===== src/rtl/cfg_chain_loader_if.sv =====
// Configuration word stream from the host/config controller into the chain loader.
interface cfg_chain_loader_if;
  logic [31:0] s_data;
  logic        s_valid;
  logic        s_ready;

  modport master (output s_data, output s_valid, input s_ready);
  modport slave  (input s_data, input s_valid, output s_ready);
endinterface


===== src/rtl/cfg_chain_loader.sv =====
// Serialises 32-bit configuration words MSB-first onto a fabric row scan chain
// and folds the bits returned by the chain into a CRC-16 for readback.
//
// state     | meaning
// IDLE      | waiting for start; counters cleared
// WAIT_WORD | chain stalled, s_ready high until a word arrives
// SHIFT     | one chain bit per cycle from the shift register
// FINISH    | done pulse, back to IDLE
module cfg_chain_loader #(
  parameter int CHAIN_LEN = 1024
) (
  input  logic              prog_clk,
  input  logic              prog_rst_n,
  input  logic              start,
  input  logic              abort,
  cfg_chain_loader_if.slave s_if,
  output logic              cfg_in,
  output logic              cfg_en,
  input  logic              cfg_ret,
  output logic              busy,
  output logic              done,
  output logic [15:0]       rb_crc
);
  localparam int NWORDS = (CHAIN_LEN + 31) / 32;
  localparam int RBITS  = CHAIN_LEN - 32 * (NWORDS - 1);
  localparam int WW     = $clog2(NWORDS + 1);
  localparam logic [WW-1:0] NWORDS_W  = WW'(NWORDS);
  localparam logic [4:0]    LAST_BITS = 5'(RBITS - 1);

  typedef enum logic [1:0] {IDLE, WAIT_WORD, SHIFT, FINISH} state_t;

  state_t         state_q;
  logic [31:0]    shift_q;
  logic [4:0]     bcnt_q;
  logic [WW-1:0]  wleft_q;
  logic           cfg_in_q, cfg_en_q, busy_q, done_q;
  logic [15:0]    crc_q;
  logic [15:0]    crc_d;
  logic           rdy, hs, crc_fb;

  always_comb begin
    rdy    = !abort && ((state_q == WAIT_WORD) ||
                        (state_q == SHIFT && bcnt_q == 5'd0 && wleft_q != '0));
    hs     = rdy && s_if.s_valid;
    crc_fb = crc_q[15] ^ cfg_ret;
    crc_d  = {crc_q[14:0], 1'b0} ^ (crc_fb ? 16'h1021 : 16'h0000);
  end

  always_ff @(posedge prog_clk or negedge prog_rst_n) begin
    if (!prog_rst_n) begin
      state_q  <= IDLE;
      shift_q  <= '0;
      bcnt_q   <= '0;
      wleft_q  <= '0;
      cfg_in_q <= 1'b0;
      cfg_en_q <= 1'b0;
      busy_q   <= 1'b0;
      done_q   <= 1'b0;
      crc_q    <= 16'hFFFF;
    end else begin
      done_q <= 1'b0;
      // The chain shifts on every edge where cfg_en is high, including an abort edge.
      if (cfg_en_q) crc_q <= crc_d;

      if (abort && state_q != IDLE) begin
        state_q  <= IDLE;
        cfg_en_q <= 1'b0;
        cfg_in_q <= 1'b0;
        busy_q   <= 1'b0;
      end else if (hs) begin
        // First bit goes straight to cfg_in; the register holds the rest.
        state_q  <= SHIFT;
        cfg_in_q <= s_if.s_data[31];
        cfg_en_q <= 1'b1;
        shift_q  <= {s_if.s_data[30:0], 1'b0};
        bcnt_q   <= (wleft_q == WW'(1)) ? LAST_BITS : 5'd31;
        wleft_q  <= wleft_q - WW'(1);
      end else begin
        case (state_q)
          IDLE: begin
            bcnt_q  <= '0;
            wleft_q <= NWORDS_W;
            if (start) begin
              state_q <= WAIT_WORD;
              busy_q  <= 1'b1;
              crc_q   <= 16'hFFFF;
            end
          end
          WAIT_WORD: ;
          SHIFT: begin
            if (bcnt_q != 5'd0) begin
              bcnt_q   <= bcnt_q - 5'd1;
              cfg_in_q <= shift_q[31];
              shift_q  <= {shift_q[30:0], 1'b0};
            end else if (wleft_q == '0) begin
              state_q  <= FINISH;
              cfg_en_q <= 1'b0;
              cfg_in_q <= 1'b0;
              busy_q   <= 1'b0;
              done_q   <= 1'b1;
            end else begin
              state_q  <= WAIT_WORD;
              cfg_en_q <= 1'b0;
              cfg_in_q <= 1'b0;
            end
          end
          FINISH:  state_q <= IDLE;
          default: state_q <= IDLE;
        endcase
      end
    end
  end

  assign s_if.s_ready = rdy;
  assign cfg_in       = cfg_in_q;
  assign cfg_en       = cfg_en_q;
  assign busy         = busy_q;
  assign done         = done_q;
  assign rb_crc       = crc_q;
endmodule


===== src/flat_wrapper.sv =====
// flat-port wrapper written by rule: the top's interface ports become plain ports
module cfg_chain_loader_flat 
#(
  parameter int CHAIN_LEN = 1024
)
  (prog_clk, prog_rst_n, start, abort, cfg_in, cfg_en, cfg_ret, busy, done, rb_crc, s_if_s_data, s_if_s_valid, s_if_s_ready);
  cfg_chain_loader_if s_if_i ();
  input  logic prog_clk;
  input  logic prog_rst_n;
  input  logic start;
  input  logic abort;
  output logic cfg_in;
  output logic cfg_en;
  input  logic cfg_ret;
  output logic busy;
  output logic done;
  output logic [15:0] rb_crc;
  input wire logic [$bits(s_if_i.s_data)-1:0] s_if_s_data;
  input wire logic [$bits(s_if_i.s_valid)-1:0] s_if_s_valid;
  output wire logic [$bits(s_if_i.s_ready)-1:0] s_if_s_ready;
  assign s_if_i.s_data = s_if_s_data;
  assign s_if_i.s_valid = s_if_s_valid;
  assign s_if_s_ready = s_if_i.s_ready;
  cfg_chain_loader #(.CHAIN_LEN(CHAIN_LEN)) u_core (.prog_clk(prog_clk), .prog_rst_n(prog_rst_n), .start(start), .abort(abort), .s_if(s_if_i), .cfg_in(cfg_in), .cfg_en(cfg_en), .cfg_ret(cfg_ret), .busy(busy), .done(done), .rb_crc(rb_crc));
endmodule

===== config.mk =====
export PLATFORM = ihp-sg13g2
export DESIGN_NAME = cfg_chain_loader_flat
export DESIGN_NICKNAME = d
export VERILOG_FILES = /design/src/rtl/cfg_chain_loader_if.sv /design/src/rtl/cfg_chain_loader.sv /design/src/flat_wrapper.sv
export SDC_FILE = /design/constraint.sdc
export NUM_CORES = 1
export LEC_CHECK = 0
export BUFFER_PORTS_ARGS = -buffer_cell sg13g2_buf_2
export CAP_MARGIN = 5
export CORE_MARGIN = 25
export CORE_UTILIZATION = 50
export DETAILED_ROUTE_END_ITERATION = 6
export GPL_TIMING_DRIVEN = 0
export PLACE_DENSITY = 0.82
export SYNTH_ARGS = -nofsm -noshare
export SYNTH_HDL_FRONTEND = slang
export SYNTH_SLANG_ARGS = --single-unit

===== constraint.sdc =====
create_clock -name prog_clk -period 3.2 [get_ports prog_clk]
set_input_delay 0.48 -clock prog_clk [delete_from_list [all_inputs] [get_ports prog_clk]]
set_output_delay 0.48 -clock prog_clk [all_outputs]
set_load 0.01 [all_outputs]

; ---- Yosys cells after proc, flatten, opt, wreduce, memory -nomap -nowiden
; Cells that the tools add are included.
[totals]
reg_bits = 65
memories = 0
mem_bits_ro = 0
in_bits = 38
output_inout_bits = 21
mem_bits_rw = 0
latchBits = 0
[op_classes]
n_reduce_logical = 26
mux = 39
magnitude_cmp = 0
n_shift = 0
n_div = 0
bitwise_logic = 3
add_sub_neg = 2
n_eq_ne = 11
n_mul = 0
[ops]
columns = operator, count
row1 = $mux W32, 3
row2 = $mux W16, 5
row3 = $mux W1, 18
row4 = $xor A16 B16 Y16, 1
row5 = $mux W13, 1
row6 = $mux W6, 2
row7 = $mux W2, 5
row8 = $mux W5, 2
row9 = $pmux W5 S2, 1
row10 = $reduce_bool A5 Y1, 2
row11 = $reduce_and A3 Y1, 3
row12 = $reduce_bool A3 Y1, 3
row13 = $reduce_bool A2 Y1, 4
row14 = $logic_not A6 Y1, 1
row15 = $ne A3 B2 Y1 const B, 2
row16 = $ne A3 B3 Y1 const B, 2
row17 = $pmux W2 S3, 1
row18 = $reduce_bool A6 Y1, 1
row19 = $sub A6 B1 Y6 const B, 1
row20 = $logic_and A1 B1 Y1, 5
row21 = $logic_not A5 Y1, 1
row22 = $reduce_and A5 Y1, 1
row23 = $sub A5 B1 Y5 const B, 1
row24 = $eq A2 B2 Y1 const B, 2
row25 = 12 further kinds, 13

; ---- Longest topological paths before layout
; Gate-level depths: netlist of run 1.
[depth]
ltp_word = 8
mapped_depth = 9
mapped_depth_nobuf = 5

; ---- Worst setup path before layout of run 1
; OpenSTA, ideal clock, no wires.
[synth_timing]
kind = register to output
start = reg u_core.bcnt_q[0]
end = out s_if_s_ready
t_required_ns = 2.720
path_stages_with_launch = 7
arrival_time_ns = 0.976
setup_slack_ns = 1.744
path_buffers = 2
cell_sequence = dfrbpq_1 nor3_2 nand3_1 o21ai_1 buf_2 buf_2 nor2b_1
[synth_via]
elab_chain_len = 5
[synth_rtl]
columns = element, line
row1 = start: declaration, cfg_chain_loader.sv:34  ; logic [4:0] bcnt_q;
row2 = start signal: assignment, cfg_chain_loader.sv:76  ; bcnt_q <= (wleft_q == WW'(1)) ? LAST_BITS : 5'd31;
row3 = start signal: assignment, cfg_chain_loader.sv:92  ; bcnt_q <= bcnt_q - 5'd1;
row4 = $logic_not A5 Y1, cfg_chain_loader.sv:43  ; (state_q == SHIFT && bcnt_q == 5'd0 && wleft_q != '0));
row5 = $logic_and A1 B1 Y1 (2 in series), cfg_chain_loader.sv:43
row6 = $logic_or A1 B1 Y1, cfg_chain_loader.sv:42  ; rdy = !abort && ((state_q == WAIT_WORD) ||
row7 = $logic_and A1 B1 Y1, cfg_chain_loader.sv:42
row8 = end: declaration, flat_wrapper.sv:20  ; output wire logic [$bits(s_if_i.s_ready)-1:0] s_if_s_ready;
; No other way between the ends.

; ---- Worst setup path after layout of run 1
; Ends and elaborated chain as after synthesis.

==> Implementation_results.wiki, run 1 <==
{| class="wikitable"
! Metric !! Value
|-
| Total half-perimeter wirelength after legalization and detailed placement || 9350 µm
|-
| Crit path launch type || flip-flop
|-
| RSZ-0062 raised after global routing || false
|-
| DIE AREA || 25,100 µm²
|-
| Antenna fix cells || 0
|-
| Gate Count Post-Synth || 360
|-
| Core footprint || 11,400 µm²
|-
| Highest fanout seen on the critical path || 8
|-
| Leakage || 317 nW
|-
| Fraction of synthesized area in multiplexers || 5.26%
|-
| DRC errors left || 0
|-
| Arrival time at the worst endpoint || 1.89 ns
|-
| Global router's overall resource usage || 6.85%
|-
| Hold Path Class || reg -> reg
|-
| Post-CTS clock slew at the launch and capture registers of the worst setup and hold paths || 0.03 ns
|-
| Violated checks || fanout limit
|-
| Setup total negative slack || 0 ns
|-
| Overall overflow remaining after global route || 0
|-
| Final Hold Vio Count || 0
|-
| Largest net degree at the start of global routing || 17
|-
| Via count || 2,789
|-
| CTS tree || built
|-
| Count of yosys warnings during synthesis || 1
|-
| Library cells used by synthesis || 28
|-
| Fraction of final layout cells sized beyond drive strength 1 || 18.4%
|-
| Result of the run || complete, but fails checks
|-
| Avg Inst Size Synth || 16.3 µm²
|-
| Synthesized flop and latch total || 64
|-
| CTS H-Tree Depth || 4
|-
| Max Slew Vio Count || 0
|-
| Tightest slew margin relative to the limit || 89.1%
|-
| Total cell area at the placement stage || 6620 µm²
|-
| Top-Level Pins || 59
|-
| Horizontal die dimension || 158 µm
|-
| Final critical delay including setup and external delays || 2.37 ns
|-
| First-pass GRT wire length || 18,900 µm
|-
| Cells resized by post-CTS repair || 0
|-
| Post-synth design cell area || 5870 µm²
|-
| VDD IR-drop max || 3.53 mV
|-
| Average via count per standard cell || 5.97
|-
| Number of DRC markers after the initial detailed-route iteration || 155
|-
| Total of fill cells in the finished design || 588
|-
| Net count, final || 507
|-
| Max Clock Freq || 0.422 GHz
|-
| Required time of the critical path || 2.72 ns
|-
| Transition time of the tightest slew-check pin || 0.274 ns
|-
| Final weighted congestion in routability-driven placement || 0.515
|-
| Number of placement rows || 28
|-
| Layout Area Growth over Synthesis || 19.6%
|-
| Xor and xnor fraction of the mapped netlist area || 0.742%
|-
| Setup CP Type || reg -> out
|-
| PwrDens || 405 nW/µm²
|-
| Count of hold buffers inserted by post-cts repair || 0
|-
| MaxCap Viol Count || 0
|-
| Mean routed wirelength per cell || 25.4 µm
|-
| Main combinational cell family by area after synthesis || simple AND/OR/NAND/NOR gates
|-
| Post-synthesis compound-gate area fraction || 15.5%
|-
| Max-fanout violation count || 1
|-
| Area of all placed cells without fillers || 7010 µm²
|-
| Number of nets with antenna violations after routing || 0
|-
| Fraction of the yosys area taken by sequential cells || 53.5%
|-
| Number of port buffers || 57
|-
| Number of buffers on the longest clock path || 2
|-
| Clock skew after layout || 0.00938 ns
|-
| Initial antenna violation count || 0
|-
| Routed wire length || 11,900 µm
|-
| Most instantiated flip-flop cell in the synthesis netlist || dfrbpq_1
|-
| TritonCTS buffer count || 17
|-
| Final critical-path share of the clock period || 74.0%
|-
| Clock network latency to the later pin of the worst-skew pair || 0.34 ns
|-
| TritonCTS sink count || 64
|-
| Setup Buffers After CTS || 0
|-
| Share of synthesized cell area in and, or, nand and nor gates || 16.9%
|-
| Cell at the root of the clock tree || buf_4
|-
| Starting density of the core || 51.5%
|-
| Category of the worst setup path capture point || primary output
|-
| Via count of the first global-routing pass || 2,898
|-
| Number of tapcells || 0
|-
| Length of the first detailed-routing pass in iterations || 4
|-
| Chip height || 158 µm
|-
| Final setup violation count || 0
|-
| Net count after synthesis || 398
|}
==> flip-flops by register name (all words and copies together), names as in the netlist <==
register	cells
u_core.bcnt_q	5
u_core.busy	1
u_core.cfg_en	1
u_core.cfg_in	1
u_core.done	1
u_core.rb_crc	16
u_core.shift_q	31
u_core.state_q	2
u_core.wleft_q	6
==> layout by cell type (no fill, tap or decap) <==
cell type   n
nor4_1      1
or2_1       2
nor3_2      1
nand3b_1    2
and2_1     33
o21ai_1    42
xnor2_1     3
a21oi_1     8
inv_1      51
nor3_1      3
and4_1      1
a221oi_1    3
a22oi_1    32
nand3_1     9
nand2b_1    5
nand4_1     3
and2_2      1
buf_8      17
dfrbpq_1   64
buf_4       4
nor2_1     30
buf_1      45
nand2_1    16
mux2_1     17
a21o_1      5
nor4_2      1
nor2b_1     6
buf_2      62
==> worst paths after layout <==
| check | startpoint | slack, ns | cells past startpoint | endpoint |
|---|---|---|---|---|
| worst max-delay path | u_core.bcnt_q[0] | 0.83 | 9 | s_if_s_ready |
| worst min-delay path | u_core.busy | 0.30 | 2 | u_core.busy |
| max in group asynchronous | prog_rst_n | 2.16 | 4 | u_core.shift_q[24] |
| worst min register to register | u_core.busy | 0.30 | 2 | u_core.busy |
| min in group asynchronous | prog_rst_n | 0.47 | 2 | u_core.state_q[1] |
| worst max register to register | u_core.bcnt_q[0] | 1.39 | 11 | u_core.shift_q[28] |
==> synthesized netlist by cell type (6+ instances only) <==
cell	number	area share, %
nor2_1	30	3.7
mux2_1	17	5.3
o21ai_1	42	6.5
a22oi_1	32	5.9
nor2b_1	6	0.93
nand2_1	16	2.0
a21oi_1	8	1.2
buf_1	12	1.5
nand3_1	9	1.4
inv_1	51	4.7
and2_1	33	5.1
dfrbpq_1	64	53
==> metrics by stage <==
stage	util [%]	hold slack [ns]	setup WS, ns	instances	power (mW)
final	61.6	0.298	0.831	467	2.84
after global routing	61.6	0.299	0.579	467	2.99
after CTS	61.6	0.298	0.819	467	2.86
after detailed placement	58.2	0.291	0.961	450	2.26
after global placement	56.1	0.287	1.51	417	2.19
after floorplan	-	0.273	1.74	360	2.01
==> worst max-delay path: stages, from the launching register on <==
cell      delay [ns]
dfrbpq_1        0.21
nor3_2          0.19
nand3_1         0.11
o21ai_1         0.19
buf_2           0.14
buf_1           0.17
buf_2           0.14
buf_1           0.16
nor2b_1         0.14
buf_2           0.10
==> cell type report <==
cell class	count	area [µm²]	area share (%)
Sequential cell	64	3140	44.7
Multi-Input combinational cell	224	2250	32.1
Timing Repair Buffer	90	757	10.8
Clock buffer	17	392	5.59
Inverter	51	278	3.96
Buffer	21	200	2.85
==> logic make-up after synthesis <==
family / count (synthesis)
AND/OR/NAND/NOR: 114
AO/OA/AOI/OAI: 90
buffers and inverters: 72
flip-flops: 64
multiplexers: 17
XOR/XNOR: 3
==> per-layer routing <==
metal   global-route usage [%]  wire, µm  vias to the layer above
Metal1                       -         -                     1476
Metal2                    17.5      6160                     1248
Metal3                    10.7      5360                       65
Metal4                       0       354                        0
Metal5                       0         0                        -
==> power breakdown <==
group / internal, mW / total, mW / switching, mW
combinational: 0.301 / 0.661 / 0.360
sequential: 1.49 / 1.59 / 0.103
clock: 0.376 / 0.593 / 0.216
total: 2.16 / 2.84 / 0.679
No activity file was read; power rests on OpenSTA's default activity.
==> run 2, diff against run 1 <==
--- a/config.mk
+++ b/config.mk
@@ -5,13 +5,14 @@
 export SDC_FILE = /design/constraint.sdc
 export NUM_CORES = 1
 export LEC_CHECK = 0
+export ABC_AREA = 1
 export BUFFER_PORTS_ARGS = -buffer_cell sg13g2_buf_2
 export CAP_MARGIN = 5
 export CORE_MARGIN = 25
 export CORE_UTILIZATION = 50
 export DETAILED_ROUTE_END_ITERATION = 6
 export GPL_TIMING_DRIVEN = 0
-export PLACE_DENSITY = 0.82
+export PLACE_DENSITY = 0.81
 export SYNTH_ARGS = -nofsm -noshare
 export SYNTH_HDL_FRONTEND = slang
 export SYNTH_SLANG_ARGS = --single-unit
==> constraint.sdc (replaced) <==
create_clock -name prog_clk -period 2.33 [get_ports prog_clk]
set_input_delay 0.3495 -clock prog_clk [delete_from_list [all_inputs] [get_ports prog_clk]]
set_output_delay 0.3495 -clock prog_clk [all_outputs]
set_load 0.01 [all_outputs]
==> Implementation_results.wiki, run 2 <==
{| class="wikitable"
! Metric !! Value
|-
| Share of power burned in combinational logic || 27.2% (+3.9 points)
|-
| Post-layout instance count excluding filler cells || 511 (+9.4%)
|-
| Clock network latency to the later pin of the worst-skew pair || 0.33 ns (about the same)
|-
| Max Slew Vio Count || 0 (unchanged)
|-
| Post-synthesis compound-gate area fraction || 6.11% (-9.4 points)
|-
| Slowest library cell on the worst path || buf_1
|-
| Number of buffers on the longest clock path || 2 (unchanged)
|-
| Worst hold path depth || 3 (+1)
|-
| PwrDens || 589 nW/µm² (+45%)
|-
| Final weighted congestion in routability-driven placement || 0.536 (+4.1%)
|-
| VDD IR-drop max || 7.62 mV (+120%)
|-
| RR Startpoint || u_core.wleft_q[0]
|-
| Library cells used by synthesis || 24 (-14%)
|-
| Wire length the detailed router placed on Metal2 || 6250 µm (+1.6%)
|-
| MaxCap Viol Count || 0 (unchanged)
|-
| Final Hold Vio Count || 0 (unchanged)
|-
| DRC errors left || 0 (unchanged)
|-
| Internal power || 3.19 mW (+48%)
|-
| Avg Inst Size Synth || 15.4 µm² (-5.7%)
|-
| Number of DRC markers after the initial detailed-route iteration || 181 (+17%)
|-
| Fraction of final layout cells sized beyond drive strength 1 || 18.8% (+0.37 points)
|-
| Post-CTS clock slew at the launch and capture registers of the worst setup and hold paths || 0.03 ns (about the same)
|-
| Transition time of the tightest slew-check pin || 0.314 ns (+0.0397 ns)
|-
| Global router's overall resource usage || 6.80% (-0.058 points)
|-
| Setup CP Type || reg -> reg
|-
| Tightest slew margin relative to the limit || 87.5% (-1.6 points)
|-
| Hold Path Class || in -> reg
|-
| Register with the most flip-flops || u_core.shift_q
|-
| TritonCTS sink count || 64 (unchanged)
|-
| Family with the most delay on the worst path || simple AND/OR/NAND/NOR gates
|-
| Via count of the first global-routing pass || 3,173 (+9.5%)
|-
| Destination of the worst register-to-register timing path || u_core.wleft_q[3]
|-
| Mean routed wirelength per cell || 24.2 µm (-5.0%)
|-
| Max FFs per register || 31 (unchanged)
|-
| Average via count per standard cell || 5.88 (-1.5%)
|-
| Wire length on Metal4 || 553 µm (+56%)
|-
| Origin of the worst min-delay path || s_if_s_data[0]
|-
| Routed wire length || 12,300 µm (+4.0%)
|-
| Length of the first detailed-routing pass in iterations || 4 (unchanged)
|-
| Largest net degree at the start of global routing || 17 (unchanged)
|-
| Cells on worst reg2reg path || 12 (+1)
|-
| Starting density of the core || 51.1% (-0.48 points)
|-
| Highest-count cells in the layout ignoring fill and taps || nand2_1 (95), dfrbpq_1 (64), buf_2 (63)
|-
| First-pass GRT wire length || 20,100 µm (+6.6%)
|-
| Initial antenna violation count || 0 (unchanged)
|-
| Final critical delay including setup and external delays || 1.94 ns
|-
| Setup total negative slack || 0 ns (unchanged)
|-
| Cell at the root of the clock tree || buf_4
|-
| Main combinational cell family by area after synthesis || simple AND/OR/NAND/NOR gates
|-
| Final setup violation count || 0 (unchanged)
|-
| Most common cell after layout, fill and taps aside || nand2_1
|-
| Critical path depth || 12 (+3)
|-
| Biggest area contributors in the synthesized netlist || dfrbpq_1 (51%), nand2_1 (11%), nor2b_1 (9.1%)
|-
| Leakage || 348 nW (+10%)
|-
| Synth top area share || 50.5% (-2.9 points)
|-
| Antenna fix cells || 0 (unchanged)
|-
| Arrival time at the worst endpoint || 2.14 ns (+0.25 ns)
|-
| Fraction of power consumed by the clock network || 18.9% (-2.0 points)
|-
| Top-Level Pins || 59 (unchanged)
|-
| Violated checks || fanout limit
|-
| Reg2Reg Setup Slack || 0.39 ns (-1.00 ns)
|-
| Share of synthesized cell area in and, or, nand and nor gates || 32.3% (+15 points)
|-
| Number of port buffers || 58 (+1.8%)
|-
| Cells along the critical path || nor3_2, nand4_1, nand2_1, nand2_2, nand2_2, buf_8, buf_16, buf_1, buf_16, buf_1, nand3_1, nand2_1
|-
| Setup Buffers After CTS || 0 (unchanged)
|-
| Core footprint || 12,200 µm² (+6.8%)
|-
| Highest fanout seen on the critical path || 8 (unchanged)
|-
| Synthesized flop and latch total || 64 (unchanged)
|-
| Cell with the most instances after synthesis || nand2_1
|-
| Via count || 3,007 (+7.8%)
|-
| Count of hold buffers inserted by post-cts repair || 0 (unchanged)
|-
| Top cells by instance count after synthesis || nand2_1 (95), dfrbpq_1 (64), nor2b_1 (62)
|-
| Post-synth design cell area || 6210 µm² (+5.8%)
|-
| Fraction of synthesized area in multiplexers || 0% (-5.3 points)
|-
| Total half-perimeter wirelength after legalization and detailed placement || 9590 µm (+2.6%)
|-
| Overall overflow remaining after global route || 0 (unchanged)
|-
| Fraction of the yosys area taken by sequential cells || 50.5% (-2.9 points)
|-
| Xor and xnor fraction of the mapped netlist area || 1.87% (+1.1 points)
|-
| Sw power || 1.14 mW (+68%)
|-
| Category of the worst setup path capture point || flip-flop
|-
| Placed instance count || 494 (+9.8%)
|-
| Number of nets with antenna violations after routing || 0 (unchanged)
|-
| Clock skew after layout || 0.00425 ns (-0.00513 ns)
|-
| Crit path launch type || flip-flop
|-
| Final critical-path share of the clock period || 83.1%
|-
| Max-fanout violation count || 1 (unchanged)
|-
| Most instantiated flip-flop cell in the synthesis netlist || dfrbpq_1
|-
| Net count, final || 551 (+8.7%)
|-
| Gate Count Post-Synth || 404 (+12%)
|-
| DIE AREA || 26,100 µm² (+4.0%)
|-
| Metal3 routed wirelength || 5540 µm (+3.3%)
|-
| Horizontal die dimension || 161 µm (+2.0%)
|-
| Number of placement rows || 29 (+3.6%)
|-
| CTS H-Tree Depth || 4 (unchanged)
|-
| CP peak stage delay || 0.25 ns (+0.04 ns)
|-
| Max Clock Freq || 0.516 GHz
|-
| RSZ-0062 raised after global routing || false
|-
| Number of tapcells || 0 (unchanged)
|-
| TritonCTS buffer count || 17 (unchanged)
|-
| Count of yosys warnings during synthesis || 1 (unchanged)
|-
| Result of the run || complete, but fails checks
|-
| Sum of buffers and inverters on the critical path || 5 (unchanged)
|-
| Layout Area Growth over Synthesis || 18.5%
|-
| Sink of the worst hold path || u_core.shift_q[1]
|-
| Cells resized by post-CTS repair || 0 (unchanged)
|-
| Leading area contributor after synthesis || dfrbpq_1
|-
| Chip height || 161 µm (+2.0%)
|-
| Required time of the critical path || 2.54 ns (-0.18 ns)
|-
| Proportion of total power due to net switching || 26.3% (+2.4 points)
|-
| Register share of total power || 53.9% (-2.0 points)
|-
| CTS tree || built
|-
| Net count after synthesis || 442 (+11%)
|}
## run 2: power groups by stage
| stage | Sequential, mW | Combinational (mW) | Clock, mW |
|---|---|---|---|
| 2_1_floorplan | 2.30 | 0.789 | 0 |
| 5_1_grt | 2.38 | 1.33 | 0.886 |
| 6_report | 2.34 | 1.18 | 0.819 |
| 3_3_place_gp | 2.33 | 1.08 | 0 |
| 4_1_cts | 2.34 | 1.18 | 0.833 |
| 3_5_place_dp | 2.35 | 1.17 | 0 |
## run 2: metal layers
metal   up-vias  part of all wire (%)  GRT usage, %
Metal1     1570                     -             -
Metal2     1354                    51          17.0
Metal3       83                    45          10.6
Metal4        0                   4.5         0.347
Metal5        -                     0             0
## run 2: final cells by class
type | count | area, µm²
fill | 638 | 4800
sequential | 64 | 3140
multi-input combinational | 284 | 2500
timing repair buffer | 90 | 758
clock buffer | 17 | 392
buffer | 22 | 381
inverter | 34 | 189
## run 2: through the flow
stage	instance area, µm²	hold WS (ns)	power [mW]	utilization (%)	setup slack [ns]
floorplan	6210	0.268	3.09	-	1.08
global placement	6730	0.282	3.41	55.4	0.874
detailed placement	6970	0.288	3.52	57.3	0.395
CTS	7360	0.179	4.35	60.5	0.382
global route	7360	0.177	4.59	60.5	0.198
finish	7360	0.196	4.33	60.5	0.393
## run 2: worst max path at each step
stage | slack, ns | endpoint | start
2_1_floorplan | 1.08 | u_core.wleft_q[5] | abort
3_3_place_gp | 0.87 | u_core.shift_q[21] | abort
3_5_place_dp | 0.40 | u_core.wleft_q[1] | u_core.wleft_q[0]
4_1_cts | 0.38 | u_core.wleft_q[3] | u_core.wleft_q[0]
5_1_grt | 0.20 | u_core.wleft_q[3] | u_core.wleft_q[0]
6_report | 0.39 | u_core.wleft_q[3] | u_core.wleft_q[0]
## run 2: tightest hold or removal path: cells and delay by family
family	cells	cell delay (ns)
AND/OR/NAND/NOR	2	0.08
buffers and inverters	1	0.06
## run 2: cell families after synthesis
family                 count (synthesis)
AO/OA/AOI/OAI                         33
XOR/XNOR                               8
buffers and inverters                 56
flip-flops                            64
AND/OR/NAND/NOR                      243
